The PDK used here is IHP SG13G2 with a modified .lib file: the timing, capacitance and power values were changed, while the .lef, .gds and wire RC files are unchanged. All results below are for the modified .lib, and differ from what the original PDK gives.

==> config.mk <==
export PLATFORM = ihp-sg13g2
export DESIGN_NAME = rx_psdu_packer
export DESIGN_NICKNAME = d
export VERILOG_FILES = /design/src/rtl/wlan_rx_pkg.sv /design/src/rtl/rx_bit_packer.sv /design/src/rtl/rx_psdu_packer.sv
export SDC_FILE = /design/constraint.sdc
export NUM_CORES = 1
export LEC_CHECK = 0
export BUFFER_PORTS_ARGS = -buffer_cell sg13g2_buf_2
export CAP_MARGIN = 20
export CORE_MARGIN = 22
export CORE_UTILIZATION = 59
export DETAILED_ROUTE_END_ITERATION = 8
export LIB_FILES = /design/modified/sg13g2_stdcell_typ_1p20V_25C.lib
export PLACE_DENSITY = 0.88
export RECOVER_POWER = 100
export SLEW_MARGIN = 10
export SYNTH_ARGS = -nofsm -noshare
export SYNTH_HDL_FRONTEND = slang
export SYNTH_HIERARCHICAL = 1
export SYNTH_SLANG_ARGS = --single-unit
==> constraint.sdc <==
create_clock -name clk -period 1 [get_ports clk]
set_input_delay 0.1 -clock clk [delete_from_list [all_inputs] [get_ports clk]]
set_output_delay 0.1 -clock clk [all_outputs]
set_load 0.03 [all_outputs]
==> src/rtl/wlan_rx_pkg.sv <==
// Shared types and constants for the 802.11a RX back end (descrambler to MAC).
package wlan_rx_pkg;

    typedef enum logic [1:0] {
        IDLE,
        SERVICE,
        DATA
    } rx_state_e;

    localparam int unsigned SERVICE_BITS  = 16;
    localparam int unsigned BYTE_BITS     = 8;
    localparam int unsigned LEN_W_DEFAULT = 12;

endpackage

==> src/rtl/rx_bit_packer.sv <==
// LSB-first serial-to-byte packer: bit_cnt selects the slot for each new bit and
// byte_ready flags the bit that completes a byte, with the full byte on byte_next.
module rx_bit_packer
    import wlan_rx_pkg::*;
(
    input  logic                 clk,
    input  logic                 reset,
    input  logic                 clear,
    input  logic                 shift_en,
    input  logic                 bit_in,
    output logic [BYTE_BITS-1:0] byte_next,
    output logic                 byte_ready
);

    localparam int unsigned CNT_W = $clog2(BYTE_BITS);

    logic [CNT_W-1:0]     bit_cnt_q;
    logic [BYTE_BITS-1:0] sr_q;

    // Byte as it will look once the current bit lands, so the completing bit is visible
    // in the same cycle it is accepted.
    always_comb begin
        byte_next            = sr_q;
        byte_next[bit_cnt_q] = bit_in;
    end

    assign byte_ready = shift_en && (bit_cnt_q == CNT_W'(BYTE_BITS - 1));

    always_ff @(posedge clk or posedge reset) begin
        if (reset) begin
            bit_cnt_q <= '0;
            sr_q      <= '0;
        end else if (clear) begin
            bit_cnt_q <= '0;
            sr_q      <= '0;
        end else if (shift_en) begin
            bit_cnt_q <= bit_cnt_q + 1'b1;
            sr_q      <= byte_next;
        end
    end

endmodule

==> src/rtl/rx_psdu_packer.sv <==
// Strips the 16-bit SERVICE field and packs PSDU bits LSB-first into bytes for the MAC.
// Define SERVICE_CHECK_EN to flag any non-zero SERVICE bit on service_err.
module rx_psdu_packer
    import wlan_rx_pkg::*;
#(
    parameter int unsigned LEN_W = LEN_W_DEFAULT
) (
    input  logic                 clk,
    input  logic                 reset,
    input  logic                 start,
    input  logic [LEN_W-1:0]     psdu_len,
    input  logic                 bit_in,
    input  logic                 bit_valid,
    output logic [BYTE_BITS-1:0] byte_out,
    output logic                 byte_valid,
    output logic                 byte_last,
    output logic                 done,
    output logic                 busy,
    output logic                 service_err
);

    localparam int unsigned SVC_CNT_W = $clog2(SERVICE_BITS);

    rx_state_e            state_q, state_d;
    logic [SVC_CNT_W-1:0] svc_cnt_q, svc_cnt_d;
    logic [LEN_W-1:0]     len_q;
    logic [LEN_W-1:0]     byte_cnt_q, byte_cnt_d, byte_cnt_inc;
    logic                 valid_d, last_d, done_d;
    logic                 shift_en, clear;
    logic [BYTE_BITS-1:0] byte_next;
    logic                 byte_ready;

    rx_bit_packer u_bit_packer (
        .clk        (clk),
        .reset      (reset),
        .clear      (clear),
        .shift_en   (shift_en),
        .bit_in     (bit_in),
        .byte_next  (byte_next),
        .byte_ready (byte_ready)
    );

    assign byte_cnt_inc = byte_cnt_q + 1'b1;

    always_comb begin
        state_d    = state_q;
        svc_cnt_d  = svc_cnt_q;
        byte_cnt_d = byte_cnt_q;
        valid_d    = 1'b0;
        last_d     = 1'b0;
        done_d     = 1'b0;
        shift_en   = 1'b0;
        clear      = 1'b0;
        unique case (state_q)
            IDLE: begin
                // A bit arriving alongside start belongs to no frame yet.
                if (start) begin
                    state_d    = SERVICE;
                    svc_cnt_d  = '0;
                    byte_cnt_d = '0;
                    clear      = 1'b1;
                end
            end
            SERVICE: begin
                if (bit_valid) begin
                    svc_cnt_d = svc_cnt_q + 1'b1;
                    if (svc_cnt_q == SVC_CNT_W'(SERVICE_BITS - 1)) begin
                        if (len_q == '0) begin
                            state_d = IDLE;
                            done_d  = 1'b1;
                        end else begin
                            state_d = DATA;
                        end
                    end
                end
            end
            DATA: begin
                shift_en = bit_valid;
                if (byte_ready) begin
                    valid_d    = 1'b1;
                    byte_cnt_d = byte_cnt_inc;
                    if (byte_cnt_inc == len_q) begin
                        last_d  = 1'b1;
                        done_d  = 1'b1;
                        state_d = IDLE;
                    end
                end
            end
            default: state_d = IDLE;
        endcase
    end

    always_ff @(posedge clk or posedge reset) begin
        if (reset) begin
            state_q    <= IDLE;
            svc_cnt_q  <= '0;
            byte_cnt_q <= '0;
            len_q      <= '0;
            byte_out   <= '0;
            byte_valid <= 1'b0;
            byte_last  <= 1'b0;
            done       <= 1'b0;
        end else begin
            state_q    <= state_d;
            svc_cnt_q  <= svc_cnt_d;
            byte_cnt_q <= byte_cnt_d;
            byte_valid <= valid_d;
            byte_last  <= last_d;
            done       <= done_d;
            if (state_q == IDLE && start) begin
                len_q <= psdu_len;
            end
            if (valid_d) begin
                byte_out <= byte_next;
            end
        end
    end

    // The state register already drops to IDLE on the edge that raises done.
    assign busy = (state_q != IDLE);

`ifdef SERVICE_CHECK_EN
    logic err_q;

    always_ff @(posedge clk or posedge reset) begin
        if (reset) begin
            err_q <= 1'b0;
        end else if (state_q == IDLE && start) begin
            err_q <= 1'b0;
        end else if (state_q == SERVICE && bit_valid && bit_in) begin
            err_q <= 1'b1;
        end
    end

    assign service_err = err_q;
`else
    assign service_err = 1'b0;
`endif

endmodule

==> ihp-sg13g2_excerpts/config.mk <==
# Some lines of ihp-sg13g2/config.mk
# A value set with ?= is a default, which the design's own settings replace.
export DONT_USE_CELLS += \
sg13g2_lgcp_1 \
sg13g2_sighold \
sg13g2_slgcp_1 \
sg13g2_dfrbp_2
export IO_PLACER_V ?= Metal2
export IO_PLACER_H ?= Metal3
export MIN_ROUTING_LAYER    ?= Metal2
export MAX_ROUTING_LAYER    ?= Metal5
==> ihp-sg13g2_excerpts/tech.lef <==
# Some lines of ihp-sg13g2/lef/sg13g2_tech.lef
LAYER Metal1
  TYPE ROUTING ;
  DIRECTION HORIZONTAL ;
  PITCH 0.42 ;
  WIDTH 0.16 ;
END Metal1
LAYER Metal2
  TYPE ROUTING ;
  DIRECTION VERTICAL ;
  PITCH 0.48 ;
  WIDTH 0.20 ;
END Metal2
LAYER Metal3
  TYPE ROUTING ;
  DIRECTION HORIZONTAL ;
  PITCH 0.42 ;
  WIDTH 0.20 ;
END Metal3
LAYER Metal4
  TYPE ROUTING ;
  DIRECTION VERTICAL ;
  PITCH 0.48 ;
  WIDTH 0.20 ;
END Metal4
LAYER Metal5
  TYPE ROUTING ;
  DIRECTION HORIZONTAL ;
  PITCH 0.42 ;
  WIDTH 0.20 ;
END Metal5
# Some lines of ihp-sg13g2/lef/sg13g2_stdcell.lef
SITE CoreSite
  CLASS CORE ;
  SIZE 0.48 BY 3.78 ;
END CoreSite
==> ihp-sg13g2_excerpts/setRC.tcl <==
# Some lines of ihp-sg13g2/setRC.tcl
# kohm/um and pF/um, for estimates until the routed wires are extracted.
set_layer_rc -layer Metal2 -resistance 2.53519E-03 -capacitance 1.69121E-04
set_layer_rc -layer Metal3 -resistance 1.54329E-03 -capacitance 1.82832E-04
set_layer_rc -layer Metal4 -resistance 6.31424E-04 -capacitance 1.66454E-04
set_layer_rc -layer Metal5 -resistance 6.84051E-04 -capacitance 8.57431E-05
set_wire_rc -signal -resistance 2.07259E-03 -capacitance 1.73072E-04
set_wire_rc -clock -resistance 2.48603E-03 -capacitance 1.44812E-04
==> ihp-sg13g2_excerpts/modified/cells.lib <==
/* Modified .lib (not the original IHP SG13G2 values) */
/* Excerpt of the modified library that the flow read. Cells: for some kinds of gate, the type with
   the most total area after synthesis. Some cells of the worst setup path after layout are
   included. Some of that path's arcs have their delay table, with only the index points near the
   path's slews and loads. Of an arc's conditions, only those that set its delay on the path are
   kept. The other tables are samples, cut to their first index points. Everything else is left out.
   */
/* /design/modified/sg13g2_stdcell_typ_1p20V_25C.lib (modified) */
library (sg13g2_stdcell_typ_1p20V_25C) {
  delay_model : table_lookup;
  capacitive_load_unit (1,pf);
  leakage_power_unit : "1pW";
  time_unit : "1ns";
  voltage_unit : "1V";
  nom_voltage : 1.2;
  power_lut_template (POWER_7x7ds1) {
    variable_1 : input_transition_time;
    variable_2 : total_output_net_capacitance;
  }
  lu_table_template (TIMING_DELAY_7x7ds1) {
    variable_1 : input_net_transition;
    variable_2 : total_output_net_capacitance;
  }
  power_lut_template (passive_POWER_7x1ds1) {
    variable_1 : input_transition_time;
  }
  cell (sg13g2_a21o_1) {
    area : 12.7008;
    cell_leakage_power : 329.256;
    pin (X) {
      direction : "output";
      function : "((A1*A2)+B1)";
      max_capacitance : 0.3;
      timing () {
        related_pin : "A2";
        timing_sense : positive_unate;
        timing_type : combinational;
        when : "!B1";
        cell_rise (TIMING_DELAY_7x7ds1) {
          index_1 ("0.0186, 0.0966");
          index_2 ("0.001, 0.0234, 0.039");
          values ( \
            "0.0533553, 0.0978251, 0.125485", \
            "0.0742839, 0.119021, 0.146679" \
          );
        }
      }
    }
    pin (A1) {
      direction : "input";
      capacitance : 0.00217406;
    }
    pin (A2) {
      direction : "input";
      capacitance : 0.00224587;
    }
    pin (B1) {
      direction : "input";
      capacitance : 0.0021053;
    }
  }
  cell (sg13g2_and4_1) {
    area : 14.5152;
    cell_leakage_power : 177.734;
    pin (X) {
      direction : "output";
      function : "(A*B*C*D)";
      max_capacitance : 0.3;
      timing () {
        related_pin : "A";
        timing_sense : positive_unate;
        timing_type : combinational;
        cell_rise (TIMING_DELAY_7x7ds1) {
          index_1 ("0.0186, 0.0966");
          index_2 ("0.001, 0.0234, 0.039");
          values ( \
            "0.0716833, 0.123889, 0.152597", \
            "0.0906318, 0.14327, 0.171927" \
          );
        }
      }
    }
    pin (A) {
      direction : "input";
      capacitance : 0.00187212;
    }
    pin (B) {
      direction : "input";
      capacitance : 0.00197167;
    }
    pin (C) {
      direction : "input";
      capacitance : 0.00196804;
    }
    pin (D) {
      direction : "input";
      capacitance : 0.00197433;
    }
  }
  cell (sg13g2_buf_1) {
    area : 7.2576;
    cell_leakage_power : 114.73;
    pin (X) {
      direction : "output";
      function : "A";
      max_capacitance : 0.3;
      timing () {
        related_pin : "A";
        timing_sense : positive_unate;
        timing_type : combinational;
        cell_fall (TIMING_DELAY_7x7ds1) {
          index_1 ("0.0966, 0.174, 0.3294, 0.6408");
          index_2 ("0.001, 0.0234");
          values ( \
            "0.0581273, 0.0966525", \
            "0.0716863, 0.111156", \
            "0.090253, 0.132321", \
            "0.114696, 0.161345" \
          );
        }
      }
    }
    pin (A) {
      direction : "input";
      capacitance : 0.00239919;
    }
  }
  cell (sg13g2_dfrbpq_1) {
    area : 48.9888;
    cell_leakage_power : 709.617;
    pin (Q) {
      direction : "output";
      function : "IQ";
      max_capacitance : 0.3;
      timing () {
        related_pin : "CLK";
        timing_sense : non_unate;
        timing_type : rising_edge;
        cell_rise (TIMING_DELAY_7x7ds1) {
          index_1 ("0.0186, 0.0966");
          index_2 ("0.001, 0.0234");
          values ( \
            "0.121923, 0.172814", \
            "0.151229, 0.202568" \
          );
        }
      }
    }
    pin (CLK) {
      direction : "input";
      capacitance : 0.00299125;
      internal_power () {
        rise_power (passive_POWER_7x1ds1) {
          index_1 ("0.0186, 0.0966");
          values ( \
            "0.015576, 0.0150313" \
          );
        }
      }
    }
    pin (D) {
      direction : "input";
      capacitance : 0.00153319;
    }
    pin (RESET_B) {
      direction : "input";
      capacitance : 0.00549359;
    }
    ff (IQ,IQN) {
      clear : "RESET_B'";
      clocked_on : "CLK";
      next_state : "D";
    }
  }
  cell (sg13g2_inv_1) {
    area : 5.4432;
    cell_leakage_power : 69.3035;
    pin (Y) {
      direction : "output";
      function : "!(A)";
      max_capacitance : 0.3;
      timing () {
        related_pin : "A";
        timing_sense : negative_unate;
        timing_type : combinational;
        cell_rise (TIMING_DELAY_7x7ds1) {
          index_1 ("0.0186, 0.0966");
          index_2 ("0.001, 0.0234");
          values ( \
            "0.0119275, 0.0492402", \
            "0.0231034, 0.0738798" \
          );
        }
      }
    }
    pin (A) {
      direction : "input";
      capacitance : 0.00206456;
    }
  }
  cell (sg13g2_mux2_1) {
    area : 18.144;
    cell_leakage_power : 327.631;
    pin (X) {
      direction : "output";
      function : "(!S*A0)+(S*A1)";
      max_capacitance : 0.3;
      timing () {
        related_pin : "S";
        timing_sense : negative_unate;
        timing_type : combinational;
        when : "(A0 * !A1)";
        cell_fall (TIMING_DELAY_7x7ds1) {
          index_1 ("0.0966, 0.174");
          index_2 ("0.001, 0.0234, 0.039");
          values ( \
            "0.120394, 0.166598, 0.191972", \
            "0.135286, 0.181407, 0.206886" \
          );
        }
      }
      internal_power () {
        related_pin : "S";
        rise_power (POWER_7x7ds1) {
          index_1 ("0.0186, 0.0966, 0.174");
          index_2 ("0.001, 0.0234, 0.039");
          values ( \
            "0.00980291, 0.010214, 0.0102437", \
            "0.00970426, 0.0100945, 0.0101575", \
            "0.00967057, 0.00998431, 0.0100508" \
          );
        }
      }
    }
    pin (A0) {
      direction : "input";
      capacitance : 0.00208541;
    }
    pin (A1) {
      direction : "input";
      capacitance : 0.00216346;
    }
    pin (S) {
      direction : "input";
      capacitance : 0.00378773;
    }
  }
  cell (sg13g2_nand2_1) {
    area : 7.2576;
    cell_leakage_power : 183.615;
    pin (Y) {
      direction : "output";
      function : "!(A*B)";
      max_capacitance : 0.3;
    }
    pin (A) {
      direction : "input";
      capacitance : 0.00291479;
    }
    pin (B) {
      direction : "input";
      capacitance : 0.0030079;
    }
  }
  cell (sg13g2_nand3_1) {
    area : 9.072;
    pin (Y) {
      direction : "output";
      function : "!(A*B*C)";
      max_capacitance : 0.3;
      timing () {
        related_pin : "B";
        timing_sense : negative_unate;
        timing_type : combinational;
        cell_fall (TIMING_DELAY_7x7ds1) {
          index_1 ("0.0186, 0.0966");
          index_2 ("0.0234, 0.039");
          values ( \
            "0.149028, 0.222499", \
            "0.176221, 0.250063" \
          );
        }
      }
    }
    pin (A) {
      direction : "input";
      capacitance : 0.00290857;
    }
    pin (B) {
      direction : "input";
      capacitance : 0.00303958;
    }
    pin (C) {
      direction : "input";
      capacitance : 0.00300896;
    }
  }
  cell (sg13g2_nor2_1) {
    area : 7.2576;
    cell_leakage_power : 106.971;
    pin (Y) {
      direction : "output";
      function : "!(A+B)";
      max_capacitance : 0.3;
      timing () {
        related_pin : "A";
        timing_sense : negative_unate;
        timing_type : combinational;
        cell_rise (TIMING_DELAY_7x7ds1) {
          index_1 ("0.0186, 0.0966");
          index_2 ("0.001, 0.0234, 0.039");
          values ( \
            "0.0260077, 0.107209, 0.162872", \
            "0.0406786, 0.126505, 0.182355" \
          );
        }
      }
      internal_power () {
        related_pin : "B";
        rise_power (POWER_7x7ds1) {
          index_1 ("0.0186, 0.0966, 0.174");
          index_2 ("0.001, 0.0234");
          values ( \
            "0.00283408, 0.00336417", \
            "0.00272824, 0.0030428", \
            "0.00292375, 0.00301473" \
          );
        }
      }
    }
    pin (A) {
      direction : "input";
      capacitance : 0.00273661;
    }
    pin (B) {
      direction : "input";
      capacitance : 0.00262715;
    }
  }
  cell (sg13g2_o21ai_1) {
    area : 9.072;
    cell_leakage_power : 262.145;
    pin (Y) {
      direction : "output";
      function : "!((A1+A2)*B1)";
      max_capacitance : 0.3;
      timing () {
        related_pin : "A1";
        timing_sense : negative_unate;
        timing_type : combinational;
        cell_rise (TIMING_DELAY_7x7ds1) {
          index_1 ("0.0186, 0.0966");
          index_2 ("0.001, 0.0234, 0.039");
          values ( \
            "0.035426, 0.118522, 0.175422", \
            "0.0505346, 0.135697, 0.192746" \
          );
        }
      }
    }
    pin (A1) {
      direction : "input";
      capacitance : 0.00269724;
    }
    pin (A2) {
      direction : "input";
      capacitance : 0.00267248;
    }
    pin (B1) {
      direction : "input";
      capacitance : 0.0025677;
    }
  }
  cell (sg13g2_or2_1) {
    area : 9.072;
    cell_leakage_power : 213.705;
    pin (X) {
      direction : "output";
      function : "(A+B)";
      max_capacitance : 0.3;
    }
    pin (A) {
      direction : "input";
      capacitance : 0.00222187;
    }
    pin (B) {
      direction : "input";
      capacitance : 0.00206741;
    }
  }
  cell (sg13g2_or4_1) {
    area : 14.5152;
    pin (X) {
      direction : "output";
      function : "(A+B+C+D)";
      max_capacitance : 0.3;
      timing () {
        related_pin : "C";
        timing_sense : positive_unate;
        timing_type : combinational;
        cell_rise (TIMING_DELAY_7x7ds1) {
          index_1 ("0.0186, 0.0966, 0.174");
          index_2 ("0.001, 0.0234");
          values ( \
            "0.0391922, 0.0807544", \
            "0.0637168, 0.105709", \
            "0.0799509, 0.122734" \
          );
        }
      }
    }
    pin (A) {
      direction : "input";
      capacitance : 0.00232906;
    }
    pin (B) {
      direction : "input";
      capacitance : 0.00224744;
    }
    pin (C) {
      direction : "input";
      capacitance : 0.00221795;
    }
    pin (D) {
      direction : "input";
      capacitance : 0.00214406;
    }
  }
  cell (sg13g2_tielo) {
    area : 7.2576;
    cell_leakage_power : 89.6644;
    pin (L_LO) {
      direction : "output";
      function : "0";
    }
  }
  cell (sg13g2_xnor2_1) {
    area : 14.5152;
    cell_leakage_power : 237.616;
    pin (Y) {
      direction : "output";
      function : "!(A^B)";
      max_capacitance : 0.3;
      timing () {
        related_pin : "A";
        timing_sense : non_unate;
        timing_type : combinational;
        cell_rise (TIMING_DELAY_7x7ds1) {
          index_1 ("0.0186, 0.0966");
          index_2 ("0.001, 0.0234");
          values ( \
            "0.0337256, 0.115577", \
            "0.0508014, 0.135521" \
          );
        }
      }
    }
    pin (A) {
      direction : "input";
      capacitance : 0.00393525;
    }
    pin (B) {
      direction : "input";
      capacitance : 0.00356182;
    }
  }
}
(results with the modified .lib)
# == Cells and area after synthesis, for the excerpt's cell types ==
# synth_cells_by_type
cell,n,area_um2
dfrbpq_1,52,2547.4
mux2_1,38,689.5
nor2_1,24,174.2
o21ai_1,19,172.4
nand2_1,22,159.7
xnor2_1,9,130.6
nand3_1,14,127.0
inv_1,21,114.3
buf_1,9,65.3
a21o_1,5,63.5
and4_1,2,29.0
or2_1,2,18.1
or4_1,1,14.5
tielo,1,7.3
other types (20),72,801.8
total,291,5114.6

# == Slew, load and delay along the final worst setup path ==
# With extracted wires. A load is pins plus wire; the timer also models wire resistance, so a delay can differ from the table's value at that load.
# layout_launch
path_type,register to register
launch_clk_at_ns,0.1522
# layout_path_arcs
cell,arc,edge_in_out,wire_delay_in_ns,in_slew_ns,fanout,output_load_pF,cell_delay_ns
dfrbpq_1,CLK -> Q,rise -> rise,0.0000,0.0332,2,0.0083,0.1440
nand3_1,B -> Y,rise -> fall,0.0001,0.0340,5,0.0255,0.1640
buf_1,A -> X,fall -> fall,0.0003,0.1780,2,0.0094,0.0870
nor2_1,A -> Y,fall -> rise,0.0000,0.0287,5,0.0229,0.1079
mux2_1,S -> X,rise -> fall,0.0002,0.1256,1,0.0035,0.1311
a221oi_1,B1 -> Y,fall -> rise,0.0000,0.0256,1,0.0032,0.0742
or4_1,C -> X,rise -> rise,0.0000,0.0685,3,0.0128,0.0767
a21o_1,A2 -> X,rise -> rise,0.0002,0.0389,1,0.0045,0.0658
# layout_path_end
arrival_ns,1.0037
required_time_ns,1.0662
setup_slack_ns,0.0625

(results with the modified .lib)
==> flow_summary.toml <==
[outcome]
status = "finished, final reports clean"

[floorplan]
floorplan.initialDensity_pct = 60.9
placementRows = 24
die-area_sq_um = 18800
floorplan.io_pins = 30
core_region_area_sq_um = 8400
floorplan.die.width_microns = 137
fp.dieH_microns = 137
floorplan.tapcells = 0

[power]
leakage_power_nw = 308
max-vdd-ir-drop_uv = 9560
power.density_nw_per_um2 = 1160

[critical_path]
path_max_fanout = 5
critical_path_required_ns = 1.07
cp-end-kind = "flip-flop"
critPathArrivalTime_ns = 1.00
criticalPathCategory = "flip-flop to flip-flop"
cpLargestDelayFamily = "simple AND/OR/NAND/NOR gates"
path_buf_inv = 1
timing.critical_path.slowest_cell_delay_ns = 0.16
cp_slowest_cell = "sg13g2_nand3_1"
path_cells = "nand3_1 -> buf_1 -> nor2_1 -> mux2_1 -> a221oi_1 -> or4_1 -> a21o_1"
startpoint_type = "flip-flop"

[drt]
detail-route-antenna-nets = 0
detailedRoute.firstPassIterationCount = 4
first_iter_violations = 118
dr.max_layer_used = "Metal4"
num_vias = 2210
post_drt_via_cell_ratio = 6.28
wire_per_inst_microns = 25.3
routed-wl-metal4_microns = 400
sum_of_routed_wire_segments_on_metal2_microns = 5280
routed_wirelength_microns = 8890
drc_errors = 0
routed_metal3_length_microns = 3220

[clock_tree]
ctsHtreeMaxLevel = 3
cts-root-to-sink-buffers = 2
tritoncts_clock_tree = "built"
cts_inserted_buffers = 9
clk_pin_slew_worst_paths_ns = 0.03
clock_sink_count = 52
cts-root-buf = "sg13g2_buf_4"
clk-insertion-delay-late_ns = 0.15
ctsHoldBuffers = 0

[yosys]
synth-main-ff-cell = "sg13g2_dfrbpq_1"
synth.yosys.warnings = 4
synthesized_instance_count = 291
synth_seq_area_share_pct = 49.8
post_synth_main_area_contributors = "sg13g2_dfrbpq_1 (50%), sg13g2_mux2_1 (13%), sg13g2_nor2_1 (3.4%)"
synthDistinctLibCells = 34
yosys.area.top_type_share_pct = 49.8
synthesis.nets = 308
synth_area_sq_um = 5110
avgSynthCellArea_sq_um = 17.6
synthDominantAreaCellType = "sg13g2_dfrbpq_1"
count_of_state_elements_after_synthesis = 52

[job]
maxCapViolations = 0

[global_route]
globalRouteOverflowTotal = 0
wire_length_of_the_first_global_routing_pass_microns = 14100
grt_max_degree = 9
grt_antenna_before_repair = 0
grt_pass1_vias = 2225
track_usage_pct = 6.49

[placed_design]
port_buffers = 28
detailedPlacementHpwl_microns = 6760
finalWeightedCongestion = 0.475

[sta]
fin_crit_sh_pct = 93.8
worstMarginPinSlew_ns = 0.178
setup_viol = 0
final_max_slew_viol_count = 0
fanout_violations = 0
fmax_ghz = 1.07
timing_hold_violations_final = 0
skew_ns = 0.00224
relSlewSlack_pct = 92.9
worst_hold_slack_ns = 0.0791
finalCriticalPeriod_ns = 0.938

[finish]
fraction_of_layout_cells_with_a_size_suffix_above_1_pct = 11.1
finalCoreUtilization_pct = 67.1
finalNetCount = 367
filler_cell_count = 390
synthToLayoutAreaGrowth_pct = 10.3
diodes = 0

[min_path]
hold_path_class = "input pin to flip-flop"
## area by class of cell
cell class                 count  area (sq um)  area share, %
multi-input combinational    206          2340           41.6
inverter                      21           114           2.03
tie                            1          7.26          0.129
sequential                    52          2550           45.2
clock buffer                  13           167           2.96
timing repair buffer          59           461           8.17
## registers in the layout, indices dropped and copies added (netlist names)
name,count
svc_cnt_q,4
byte_valid,1
byte_last,1
len_q,12
byte_cnt_q,12
byte_out,8
u_bit_packer/bit_cnt_q,3
state_q,2
done,1
u_bit_packer/sr_q,8
## stage by stage
stage / TNS, ns / cell area, sq um / std cells / power (mW) / worst slack, ns
final: 0 / 5640 / 352 / 6.57 / 0.0625
after detailed placement: 0 / 5500 / 338 / 5.76 / 0.0590
after floorplan: 0 / 5110 / 291 / 5.51 / 0.117
after global placement: 0 / 5500 / 338 / 5.70 / 0.106
after global routing: -0.0171 / 5640 / 352 / 6.76 / -0.0171
after CTS: 0 / 5660 / 351 / 6.58 / 0.0578
## cell usage in the layout (no fill, tap or decap), types with 3 or more instances in the layout
master,instances
sg13g2_nand3b_1,3
sg13g2_xor2_1,5
sg13g2_buf_1,41
sg13g2_nor2_1,23
sg13g2_mux2_1,38
sg13g2_nor4_1,8
sg13g2_dfrbpq_1,52
sg13g2_nand4_1,4
sg13g2_a22oi_1,4
sg13g2_o21ai_1,19
sg13g2_nor3_1,8
sg13g2_nand2b_1,7
sg13g2_inv_1,21
sg13g2_nor2b_2,3
sg13g2_buf_2,22
sg13g2_and2_1,3
sg13g2_nand2_1,23
sg13g2_a21o_1,5
sg13g2_nand3_1,14
sg13g2_a21oi_1,5
sg13g2_buf_4,9
sg13g2_xnor2_1,9
sg13g2_nor2b_1,12
## final timing paths
check	startpoint	endpoint	slack (ns)	cells after the start
max in group asynchronous	reset	byte_out[6]$_DFFE_PP0P_	0.45	4
worst max register to register	byte_cnt_q[2]$_DFFE_PP0P_	state_q[1]$_DFFE_PP0P_	0.06	7
worst max-delay path	byte_cnt_q[2]$_DFFE_PP0P_	state_q[1]$_DFFE_PP0P_	0.06	7
worst min register to register	byte_cnt_q[11]$_DFFE_PP0P_	byte_cnt_q[11]$_DFFE_PP0P_	0.22	1
min in group asynchronous	reset	u_bit_packer/sr_q[2]$_DFFE_PP0P_	0.16	2
worst min-delay path	psdu_len[10]	len_q[10]$_DFFE_PP0P_	0.08	2
## report_power, final
part / total [mW] / internal [mW] / switching (mW)
clock: 0.835 / 0.377 / 0.458
sequential: 4.88 / 4.65 / 0.234
combinational: 0.849 / 0.488 / 0.361
## cell usage after synthesis (2+ instances only)
cell / n
sg13g2_and4_1: 2
sg13g2_xnor2_1: 9
sg13g2_nor4_1: 8
sg13g2_nor2b_1: 11
sg13g2_nand3b_1: 3
sg13g2_o21ai_1: 19
sg13g2_a221oi_1: 2
sg13g2_nand4_1: 4
sg13g2_a21oi_1: 5
sg13g2_and2_1: 3
sg13g2_nor2_1: 24
sg13g2_xor2_1: 5
sg13g2_dfrbpq_1: 52
sg13g2_nor2b_2: 4
sg13g2_inv_1: 21
sg13g2_nand2_1: 22
sg13g2_mux2_1: 38
sg13g2_nand3_1: 14
sg13g2_a22oi_1: 4
sg13g2_nor3_1: 8
sg13g2_or2_1: 2
sg13g2_a21o_1: 5
sg13g2_buf_1: 9
sg13g2_nand2b_1: 7
## timing repair
item	4_1_cts	5_1_grt
gates resized for setup	0	1
setup buffers	0	1
setup endpoints to repair	0	5
## layer usage
metal | global-route usage, % | up-vias
Metal5 | 0 | -
Metal4 | 0.344 | 0
Metal3 | 8.50 | 70
Metal2 | 18.5 | 979
Metal1 | - | 1161
## kinds of logic (layout without fill, tap and decap cells)
kind of cell	count (synthesis)	in the layout	share of synthesized area [%]
xor gates and xnor gates	14	14	3.97
muxes	39	39	13.9
DFF	52	52	49.8
other	1	1	0.142
AOI/OAI and AO/OA	35	35	6.91
and+or+nand+nor	118	118	21.1
buffers and inverters	32	93	4.15
Power figures use the tool's default switching activity.
